<file path="src/rtl/tx_arb_pkg.sv">
// Shared types and default sizing for the transmit frame arbiter.
// Pure declarations: no logic, no latency, no flow control.
package tx_arb_pkg;

  typedef enum logic [1:0] {
    IDLE,
    SEND,
    DRAIN,
    GAP
  } state_t;

  typedef logic [7:0] byte_t;

  localparam int IFG_DEFAULT     = 2;
  localparam int MAX_LEN_DEFAULT = 1518;

endpackage

</file>
<file path="src/rtl/tx_frame_arbiter_rr_picker.sv">
// Round-robin first-set search starting just after the last winner.
// Purely combinational; no state, no flow control.
module rr_picker
  import tx_arb_pkg::*;
#(
  parameter int N_REQ = 4,
  parameter int IW    = $clog2(N_REQ)
) (
  input  logic [N_REQ-1:0] req,
  input  logic [IW-1:0]    last,
  output logic [N_REQ-1:0] grant,
  output logic [IW-1:0]    idx,
  output logic             any
);

  logic          found;
  logic [IW-1:0] cand;

  // Visit last+1 .. last+N_REQ so the previous winner is considered last.
  always_comb begin
    grant = '0;
    idx   = '0;
    found = 1'b0;
    cand  = '0;
    for (int i = 1; i <= N_REQ; i++) begin
      cand = IW'((int'(last) + i) % N_REQ);
      if (!found && req[cand]) begin
        found       = 1'b1;
        grant[cand] = 1'b1;
        idx         = cand;
      end
    end
  end

  assign any = found;

endmodule

</file>
<file path="src/rtl/tx_frame_arbiter.sv">
// Grants whole frames from N_REQ requesters onto one byte stream, round-robin, with an inter-frame gap.
// Accepted bytes reach txd one cycle later; req_ready depends only on state and the held grant.
module tx_frame_arbiter
  import tx_arb_pkg::*;
#(
  parameter int N_REQ   = 4,
  parameter int IFG     = IFG_DEFAULT,
  parameter int MAX_LEN = MAX_LEN_DEFAULT,
  parameter int LEN_W   = $clog2(MAX_LEN + 1)
) (
  input  logic                       clk,
  input  logic                       rst,
  input  logic [N_REQ-1:0]           req_valid,
  input  logic [8*N_REQ-1:0]         req_data,
  input  logic [N_REQ-1:0]           req_last,
  output logic [N_REQ-1:0]           req_ready,
  output logic [7:0]                 txd,
  output logic                       tx_en,
  output logic [$clog2(N_REQ)-1:0]   grant_id,
  output logic                       busy,
  output logic                       err_underrun,
  output logic                       err_len
);

  localparam int                IW          = $clog2(N_REQ);
  localparam logic [LEN_W-1:0]  LAST_CNT    = LEN_W'(MAX_LEN - 1);
  localparam logic [3:0]        GAP_END     = 4'(IFG - 1);
  localparam state_t            AFTER_FRAME = (IFG > 0) ? GAP : IDLE;

  state_t           state;
  logic [IW-1:0]    last_q;
  logic [N_REQ-1:0] gnt_oh;
  logic [LEN_W-1:0] count;
  logic [3:0]       gap_cnt;

  logic [N_REQ-1:0] pick_oh;
  logic [IW-1:0]    pick_idx;
  logic             pick_any;

  byte_t            cur_byte;
  logic             cur_valid;
  logic             cur_last;

  rr_picker #(
    .N_REQ (N_REQ),
    .IW    (IW)
  ) u_picker (
    .req   (req_valid),
    .last  (last_q),
    .grant (pick_oh),
    .idx   (pick_idx),
    .any   (pick_any)
  );

  assign cur_valid = req_valid[grant_id];
  assign cur_last  = req_last[grant_id];
  assign cur_byte  = req_data[{grant_id, 3'b000} +: 8];

  assign req_ready = (state == SEND || state == DRAIN) ? gnt_oh : '0;
  assign busy      = (state != IDLE);

  always_ff @(posedge clk) begin
    if (rst) begin
      state        <= IDLE;
      last_q       <= IW'(N_REQ - 1);
      gnt_oh       <= '0;
      grant_id     <= '0;
      count        <= '0;
      gap_cnt      <= '0;
      txd          <= '0;
      tx_en        <= 1'b0;
      err_underrun <= 1'b0;
      err_len      <= 1'b0;
    end else begin
      txd          <= '0;
      tx_en        <= 1'b0;
      err_underrun <= 1'b0;
      err_len      <= 1'b0;

      unique case (state)
        IDLE: begin
          if (pick_any) begin
            grant_id <= pick_idx;
            last_q   <= pick_idx;
            gnt_oh   <= pick_oh;
            count    <= '0;
            state    <= SEND;
          end
        end

        SEND: begin
          if (cur_valid) begin
            txd   <= cur_byte;
            tx_en <= 1'b1;
            count <= count + 1'b1;
            // A last byte landing exactly on MAX_LEN is a complete frame, not a truncation.
            if (cur_last) begin
              gap_cnt <= '0;
              state   <= AFTER_FRAME;
            end else if (count == LAST_CNT) begin
              err_len <= 1'b1;
              state   <= DRAIN;
            end
          end else begin
            err_underrun <= 1'b1;
          end
        end

        DRAIN: begin
          if (cur_valid && cur_last) begin
            gap_cnt <= '0;
            state   <= AFTER_FRAME;
          end
        end

        GAP: begin
          if (gap_cnt == GAP_END) begin
            state <= IDLE;
          end else begin
            gap_cnt <= gap_cnt + 4'd1;
          end
        end

        default: state <= IDLE;
      endcase
    end
  end

endmodule

</file>
<file path="config.mk">
export PLATFORM = ihp-sg13g2
export DESIGN_NAME = tx_frame_arbiter
export DESIGN_NICKNAME = d
export VERILOG_FILES = /design/src/rtl/tx_arb_pkg.sv /design/src/rtl/tx_frame_arbiter_rr_picker.sv /design/src/rtl/tx_frame_arbiter.sv
export SDC_FILE = /design/constraint.sdc
export NUM_CORES = 1
export LEC_CHECK = 0
export BUFFER_PORTS_ARGS = -buffer_cell sg13g2_buf_2
export CORE_MARGIN = 20
export CORE_UTILIZATION = 35
export DETAILED_ROUTE_END_ITERATION = 7
export PLACE_DENSITY_LB_ADDON = 0.25
export SLEW_MARGIN = 20
export SYNTH_ARGS = -nofsm -noshare
export SYNTH_HDL_FRONTEND = slang
export SYNTH_SLANG_ARGS = --single-unit
</file>
<file path="constraint.sdc">
create_clock -name clk -period 2.1 [get_ports clk]
set_input_delay 0.21 -clock clk [delete_from_list [all_inputs] [get_ports clk]]
set_output_delay 0.21 -clock clk [all_outputs]
set_load 0.02 [all_outputs]
</file>
==> Yosys cells after proc, flatten, opt, wreduce, memory -nomap -nowiden <==
Cells that the tools add are included.
{ "totals": {"regBits": 36, "word_cells": 117, "out_inout_bits": 18, "inputBits": 42} }
{ "op_classes": {"bitwise_logic": 5, "add_sub_neg": 6, "n_reduce_logical": 23, "shift": 1, "muxes": 51, "magnitude_cmp": 9, "n_eq_ne": 12} }
{ "op_table": {"columns": ["cell", "count"], "rows": [
  ["$mux 4", 9],
  ["$shiftx 32x6->8", 1],
  ["$mux 11", 2],
  ["$pmux 11 s2", 1],
  ["$mux 2", 10],
  ["$mux 1", 17],
  ["$lt 2x3->1 const B", 5],
  ["$bmux 1 s2", 6],
  ["$or 4x4->4", 3],
  ["$pmux 4 s3", 1],
  ["$add 11x1->11 const B", 1],
  ["$eq 11x11->1 const B", 1],
  ["$ne 2x2->1 const B", 5],
  ["$reduce_and 5->1", 2],
  ["$demux 1 s2", 4],
  ["$ge 2x1->1 const B", 4],
  ["$logic_and 1x1->1", 8],
  ["$pmux 2 s4", 1],
  ["$add 2x1->2 const B", 2],
  ["$add 2x2->2 const B", 2],
  ["$add 4x1->4 const B", 1],
  ["$eq 2x2->1 const B", 2],
  ["$eq 4x1->1 const B", 1],
  ["$reduce_bool 2->1", 2],
  ["13 further kinds", 16]
]} }

==> Longest topological paths before layout <==
Gate-level depths: netlist of the first run.
{ "depth": {"depth_word": 15, "mapped_depth": 6, "mapped_depth_nobuf": 5} }

==> Modules after synthesis <==
A second synthesis of the first run with hierarchy kept.
{ "hier_totals": {"hier_cells": 227, "hier_area_um2": 3902.7} }
{ "modules_own_cells": {"columns": ["module", "area_each_um2", "seq_area_each_um2", "n_inst", "cells_each"], "rows": [
  ["tx_frame_arbiter", 3543.5, 1763.6, 1, 193],
  ["rr_picker", 359.2, 0.0, 1, 34]
]} }

==> Worst setup path after synthesis of the first run <==
Ideal clock, no wire load.
{ "synth_timing": {"kind": "register to register", "startpoint": "reg grant_id[0]", "endpoint": "reg state[0]", "path_slack_ns": 0.933, "period_less_slack_ns": 1.167, "path_buffers": 1, "required_time_ns": 1.967, "setup_ns": 0.133, "path_stages_with_launch": 6, "t_arrival_ns": 1.034, "cell_sequence": "dfrbpq_1 buf_8 mux4_1 nor4_1 a21o_1 a221oi_1"} }
{ "synth_between": {"elab_chain_cells": 5, "word_cells_on_any_way": 12, "cone_classes": "eq/ne (3); mux (7); reduce/logical (2)"} }
{ "synth_rtl": {"columns": ["item", "line_no", "rtl"], "rows": [
  ["start, declared", "tx_frame_arbiter.sv:19", "output logic [$clog2(N_REQ)-1:0] grant_id,"],
  ["start signal, assigned", "tx_frame_arbiter.sv:83", "grant_id <= pick_idx;"],
  ["$bmux 1 s2 (on tied branches)", "tx_frame_arbiter.sv:56, tx_frame_arbiter.sv:55", null],
  ["$mux 1 (on tied branches)", "tx_frame_arbiter.sv:56, tx_frame_arbiter.sv:55", null],
  ["$mux 2 or $logic_and 1x1->1 (tied branches)", "tx_frame_arbiter.sv:97, tx_frame_arbiter.sv:110", null],
  ["$mux 2 or $ne 2x1->1 (tied branches)", null, null],
  ["$pmux 2 s4 or $reduce_and 5->1 (tied branches)", null, null],
  ["end signal, assigned", "tx_frame_arbiter.sv:87", "state <= SEND;"],
  ["end signal, assigned", "tx_frame_arbiter.sv:99", "state <= AFTER_FRAME;"],
  ["end signal, assigned", "tx_frame_arbiter.sv:102", "state <= DRAIN;"],
  ["end, declared", "tx_frame_arbiter.sv:30", "state_t state;"]
]} }
Parallel ways exist; a longest one is shown, timed or not. The select of a mux whose other input is x is not followed.
A chain may end at the register's enable or synchronous reset.

==> Final worst setup path of the first run <==
{ "layout_timing": {"startpoint": "reg grant_id[0]", "endpoint": "reg count[10]"} }
{ "layout_between": {"elab_chain_cells": 4} }
{ "layout_rtl": {"columns": ["item", "line_no", "rtl"], "rows": [
  ["$bmux 1 s2", "tx_frame_arbiter.sv:55", "assign cur_valid = req_valid[grant_id];"],
  ["$mux 1 (implied by the code)", "tx_frame_arbiter.sv:55", null],
  ["$ne 2x2->1 (no line)", null, null],
  ["$reduce_and 3->1 (no line)", null, null],
  ["end signal, assigned", "tx_frame_arbiter.sv:95", "count <= count + 1'b1;"],
  ["end, declared", "tx_frame_arbiter.sv:33", "logic [LEN_W-1:0] count;"]
]} }
Every way passes these cells. The select of a mux whose other input is x is not followed.

==> results of run 1 <==
==> path summary, 6_finish.rpt <==
path                 from  cells after the start  slack, ns        end
min          req_valid[3]                      3       0.23  gnt_oh[3]
max reg2reg   grant_id[0]                      5       0.76  count[10]
max           grant_id[0]                      5       0.76  count[10]
min reg2reg     gnt_oh[2]                      2       0.31  gnt_oh[2]
==> critical path, delay by kind of cell, from the launching register on <==
family,cells,cell delay [ns]
multiplexers,1,0.32
AND/OR/NAND/NOR,3,0.48
flip-flops,1,0.34
AO/OA/AOI/OAI,1,0.07
==> routing by layer <==
metal,wire (um),part of all wire [%]
Metal5,0,0
Metal2,4098,58
Metal3,2876,40
Metal4,139,2.0
==> final cells by class <==
type	instances	area, sq um
Tie cell	36	261.3
Clock inverter	4	21.77
Multi-Input combinational cell	155	1791
Clock buffer	9	130.6
Inverter	8	43.55
Sequential cell	36	1764
Timing Repair Buffer	70	615.1
Fill cell	626	5469
==> cells by family (layout without fill, tap and decap cells) <==
group,count (synthesis),after routing
compound gates,37,37
xor+xnor,10,10
buf+inv,17,91
flops,36,36
mux,11,11
other cells,1,36
simple gates,97,97
==> power groups by stage <==
stage,Combinational (W),Clock [W],Sequential (W)
floorplan,0.000229,0,0.00101
global placement,0.000310,0,0.00102
detailed placement,0.000311,0,0.00102
CTS,0.000313,0.000330,0.00101
global route,0.000339,0.000359,0.00101
finish,0.000310,0.000315,0.00100
==> state kept, by name (all words and copies together) (netlist names) <==
| name | count |
|---|---|
| last_q | 2 |
| count | 11 |
| txd | 8 |
| tx_en | 1 |
| grant_id | 2 |
| state | 2 |
| err_len | 1 |
| gnt_oh | 4 |
| gap_cnt | 4 |
| err_underrun | 1 |
==> stage by stage <==
step           utilization, %  hold WS [ns]
2_1_floorplan               -        0.2687
3_3_place_gp            44.32        0.2936
3_5_place_dp            44.32        0.2984
4_1_cts                 45.83        0.2185
5_1_grt                 45.83        0.2201
6_report                45.83        0.2314
==> cell usage in the layout, fill, tap and decap left out, drive strengths merged <==
cell type	n
or4	1
xnor2	4
nor2	20
and2	9
inv	12
a21oi	21
nand2b	7
xor2	6
or3	3
dfrbpq	36
nor2b	12
nand4	5
buf	79
nor4	4
tiehi	36
o21ai	12
nand3	7
mux4	10
or2	6
nor3	2
and3	3
nand3b	3
mux2	1
a21o	1
a22oi	1
nand2	15
a221oi	2
==> metrics.txt, run 1 <==
Main synth FF type dfrbpq_1; Ys Warns 1; complex-gate fraction of the synthesized area a little under a tenth; die width between 100 and 150 um; Metal4 Usage GRT 0%; post-synthesis sequential area ratio about 48%; grt Metal3 use around 7.3%; root cell of the clock tree buf_4; clock latency on the worst-skew pair 0.22 ns; # IOs 60; DRT Pass-1 Iters 4; Worst Tran Pin Value ~0.3 ns; Tcrit/Tclk final between 60% and 70%; Yosys top cell by area dfrbpq_1; VDD IR max about 3.1 mV; Port Buffers 59; vias per cell approximately 5.4; CP max FO 6; Synth cell types 33; Switching Share between 20% and 30%; CP cell instances mux4_1 -> nand2b_2 -> nand4_1 -> or3_1 -> a21oi_1; pre-CTS setup slack 0.6955 ns; drt drc 0; Clk pwr share roughly a fifth; layout cell share with drive strength beyond 1 roughly 23%; Post-CTS Setup Bufs 0; first-pass GRT wire length about 11 mm; vias in the first global route around 1.7k; Setup WS post-layout between 0.7 and 0.8 ns; layer with the highest usage Metal2; Yosys reg bits 36; placed insts slightly above 300; slowest CP cell dfrbpq_1; CTS tree done; routed len/inst about 22 um; Req. time, crit path approximately 2.2 ns; Detail Placement HPWL 5.845 mm; drt initial violations 51; final std cells w/o fill ~320; Slew Limit Fails 0; clk sinks 36; Overflow after GRT 0; Die ar. between 20000 and 25000 sq um; NetSw 0.0003270 W; Mapped Cells between 200 and 250; CP Capture Type flop; global-route Metal2 utilization 13.71%; most common library cells after synthesis 36 x dfrbpq_1, 21 x a21oi_1, 20 x nor2_1; LEAKAGE roughly 360 nW; Starting Density between 30% and 40%; Core ar. around 10000 sq um; Chip Height around 140 um; critical path class flop to flop; Area Overhead vs Synth 24.76%; mux cell area share after synthesis ~11%; post-synth top area share between 40% and 50%; CP peak stage delay around 0.34 ns; post-cts sizing count 0; syn avg cell area between 15 and 20 sq um; Cell Rows 26; count leader, synth dfrbpq_1; Period minus WS final approximately 1.3 ns; CP Launch Type flop; final setup vio count 0; Post-DP Area roughly 4500 sq um; pins over their fanout limit 0; Final TNS setup 0 ns; largest net degree at the start of global routing 9; HP Class input port to flop; Arrival @ worst endpoint around 1.4 ns; clk buf depth 2; Simple-Gate Fraction of Synth Area between 20% and 30%; final wirelength just over 7 mm; Peak Freq roughly 0.74 GHz; xor and xnor area share after synthesis a little under 4%; Max H-tree Level 3; RSZ-0062 raised after global routing false; sequential power share 61.7%; Mapped Area ~3700 sq um; tap cells 0; Final ANT Viol Nets 0; main combinational cell family by area after synthesis simple AND/OR/NAND/NOR gates; synth top area cells dfrbpq_1 48%, mux4_1 10%, a21oi_1 5.1%; ant diodes 0; Global Route Usage Sum 5.068%; hold bufs inserted after CTS 0; routability congestion estimate about 0.48; CTS clk-pin slew, worst paths ~0.04 ns; normalized max-slew margin 88.07%; fin area between 4000 and 5000 sq um; Logic pwr share between 10% and 20%; Final Power 0.001630 W; endpoints failing hold 0; pwr dens 352.2 nW/um^2; outcome completed; Int Pwr approximately 0.0013 W; Max-Cap Viols 0; Final #Nets approximately 360; Clock Skew approximately 0.0035 ns; initial antenna violation count 0; vias post-DR between 1.5k and 2k; CTS buffer count 9
No activity file was read; power rests on OpenSTA's default activity.
==> run 2: changes to the inputs <==
--- a/config.mk
+++ b/config.mk
@@ -5,6 +5,7 @@
 export SDC_FILE = /design/constraint.sdc
 export NUM_CORES = 1
 export LEC_CHECK = 0
+export ABC_AREA = 1
 export BUFFER_PORTS_ARGS = -buffer_cell sg13g2_buf_2
 export CORE_MARGIN = 20
 export CORE_UTILIZATION = 35
==> constraint.sdc (replaced) <==
create_clock -name clk -period 1.1 [get_ports clk]
set_input_delay 0.11 -clock clk [delete_from_list [all_inputs] [get_ports clk]]
set_output_delay 0.11 -clock clk [all_outputs]
set_load 0.02 [all_outputs]
==> metrics.txt, run 2 <==
Routed Metal4 length approximately 150 um; Setup WS post-layout -0.04514 ns; Chip Height between 150 and 200 um; final std cells w/o fill 482; Mapped Cells approximately 320; HP Class input port to flop; Peak Freq 0.8733 GHz; NetSw between 0.0015 and 0.002 W; Final ANT Viol Nets 0; count leader, synth nand2_1; Int Pwr approximately 0.0035 W; vias post-DR roughly 2.4k; most frequent cells in the layout 63 x buf_2, 52 x buf_1, 36 x nand2_1, 36 x tiehi, 34 x inv_1; CTS buffer count 9; largest net degree at the start of global routing 9; Tcrit/Tclk final 104.1%; most common cell after layout, fill and taps aside buf_2; Logic pwr share between 40% and 50%; Period minus WS final roughly 1.1 ns; synth top area cells dfrbpq_1 41%, nand2_1 9.0%, a21oi_1 8.3%; critical path class flop to flop; initial antenna violation count 0; CTS tree done; tap cells 0; most common library cells after synthesis 53 x nand2_1, 39 x a21oi_1, 36 x dfrbpq_1; fin util 49.49%; CP max FO 8; Synth cell types 27; VDD IR max slightly below 10 mV; Worst Tran Pin Value 0.2102 ns; normalized max-slew margin 91.62%; pwr dens between 900 and 1000 nW/um^2; endpoints failing hold 0; outcome complete, but fails checks; Starting Density about 37%; CP cell instances buf_8 -> inv_8 -> nand2_2 -> nand2_2 -> nor2_2 -> nand2_2 -> nand2_2 -> nand2_2 -> buf_1 -> nand2_2 -> nor2_2 -> nor2_1 -> nor3_1; cell mode on critical path nand2_2; drt initial violations 141; CTS clk-pin slew, worst paths 0.05 ns; Arrival @ worst endpoint around 1.2 ns; clock latency on the worst-skew pair approximately 0.23 ns; RSZ-0062 raised after global routing true; pre-CTS setup slack -0.08167 ns; Cell Rows 28; Die ar. ~23000 sq um; violations in the final reports setup timing; Final TNS setup -0.1852 ns; routed len/inst ~19 um; final setup vio count 8; Ys Warns 1; CP peak stage delay ~0.19 ns; Post-DP Area between 5000 and 6000 sq um; biggest regs count x11, txd x8; Max H-tree Level 3; layout cell share with drive strength beyond 1 between 30% and 40%; drt drc 0; Clock Skew around 0.0069 ns; LEAKAGE ~390 nW; Max-Cap Viols 0; sequential power share 40.8%; Crit path buffers/inverters 3; vias in the first global route approximately 2.4k; syn avg cell area roughly 13 sq um; CP Launch Type flop; Yosys reg bits 36; CP delay by family, top simple AND/OR/NAND/NOR gates; Final #Nets 522; clk sinks 36; root cell of the clock tree buf_4; fin area 5757 sq um; Mapped Area around 4300 sq um; routability congestion estimate between 0.4 and 0.5; post-synth top area share around two fifths; Clk pwr share between 10% and 20%; Req. time, crit path 1.20 ns; die width about 150 um; Port Buffers 59; # IOs 60; Core ar. around 12000 sq um; slowest CP cell dfrbpq_2; Overflow after GRT 0; CP Capture Type flop; clk buf depth 2; ant diodes 0; DRT Pass-1 Iters 4; max FFs per register 11; post-synthesis sequential area ratio about 41%; wire length on Metal2 approximately 4.8 mm; Slew Limit Fails 0; first-pass GRT wire length ~14 mm; Detail Placement HPWL ~7 mm; Global Route Usage Sum around 5.5%; Main synth FF type dfrbpq_1; placed insts about 450; Switching Share 36.18%; final wirelength about 9.2 mm; pins over their fanout limit 0; Yosys top cell by area dfrbpq_1; vias per cell ~5; Filler cells between 700 and 800; Biggest register count; WL Metal3 between 4 and 5 mm; Area Overhead vs Synth 35.02%
run 2: cell types whose count changed after synthesis, moves of 10 or more:
cell	change
nand2_1	+39
inv_1	+23
a21oi_1	+18
nand3_1	+18
nand2b_1	+16
nand2_2	+11
nor3_1	+11
mux4_1	-10
run 2: worst paths after layout:
check                                from          end  slack, ns  cells after the start
worst min register to register   count[8]     count[8]       0.30                      2
worst min-delay path                  rst  grant_id[0]       0.07                      2
worst max-delay path            last_q[0]     count[9]      -0.05                     13
worst max register to register  last_q[0]     count[9]      -0.05                     13
run 2: metrics by stage:
| stage | total power [W] | hold WS (ns) |
|---|---|---|
| 2_1_floorplan | 0.003853 | 0.1827 |
| 3_3_place_gp | 0.004513 | 0.2772 |
| 3_5_place_dp | 0.004534 | 0.2795 |
| 4_1_cts | 0.005333 | 0.05222 |
| 5_1_grt | 0.005872 | 0.06798 |
| 6_report | 0.005465 | 0.06967 |
run 2: cell type report:
type | instances | area (sq um) | area share, %
sequential | 36 | 1774 | 30.82
multi-input combinational | 242 | 2306 | 40.06
timing repair buffer | 118 | 1020 | 17.71
clock buffer | 9 | 130.6 | 2.269
inverter | 37 | 243.1 | 4.223
clock inverter | 4 | 21.77 | 0.3782
tie | 36 | 261.3 | 4.538
run 2: metal layers:
| layer | vias to the layer above | global-route usage, % | share of wire, % |
|---|---|---|---|
| Metal1 | 1355 | - | - |
| Metal5 | - | 0 | 0 |
| Metal3 | 32 | 9.323 | 47 |
| Metal2 | 1022 | 13.31 | 51 |
| Metal4 | 0 | 0 | 1.6 |
run 2: power groups by stage:
stage	combinational [W]	sequential, W	clock (W)
after floorplan	0.00160	0.00225	0
after global placement	0.00228	0.00223	0
after detailed placement	0.00230	0.00223	0
after CTS	0.00246	0.00222	0.000652
after global routing	0.00293	0.00225	0.000696
final	0.00262	0.00223	0.000622
run 2: cell families after synthesis:
| group | share of synthesized area, % |
|---|---|
| DFF | 41.36 |
| buffers and inverters | 8.851 |
| and+or+nand+nor | 36.55 |
| other | 0.1702 |
| xor gates and xnor gates | 0.6809 |
| AOI/OAI and AO/OA | 12.38 |
run 2: timing repair:
item                                    CTS  global route
hold buffers                              0             0
endpoints found under the setup margin   27            37
setup buffers                            10             6
gates resized for setup                  18            34
pin swaps                                14            16
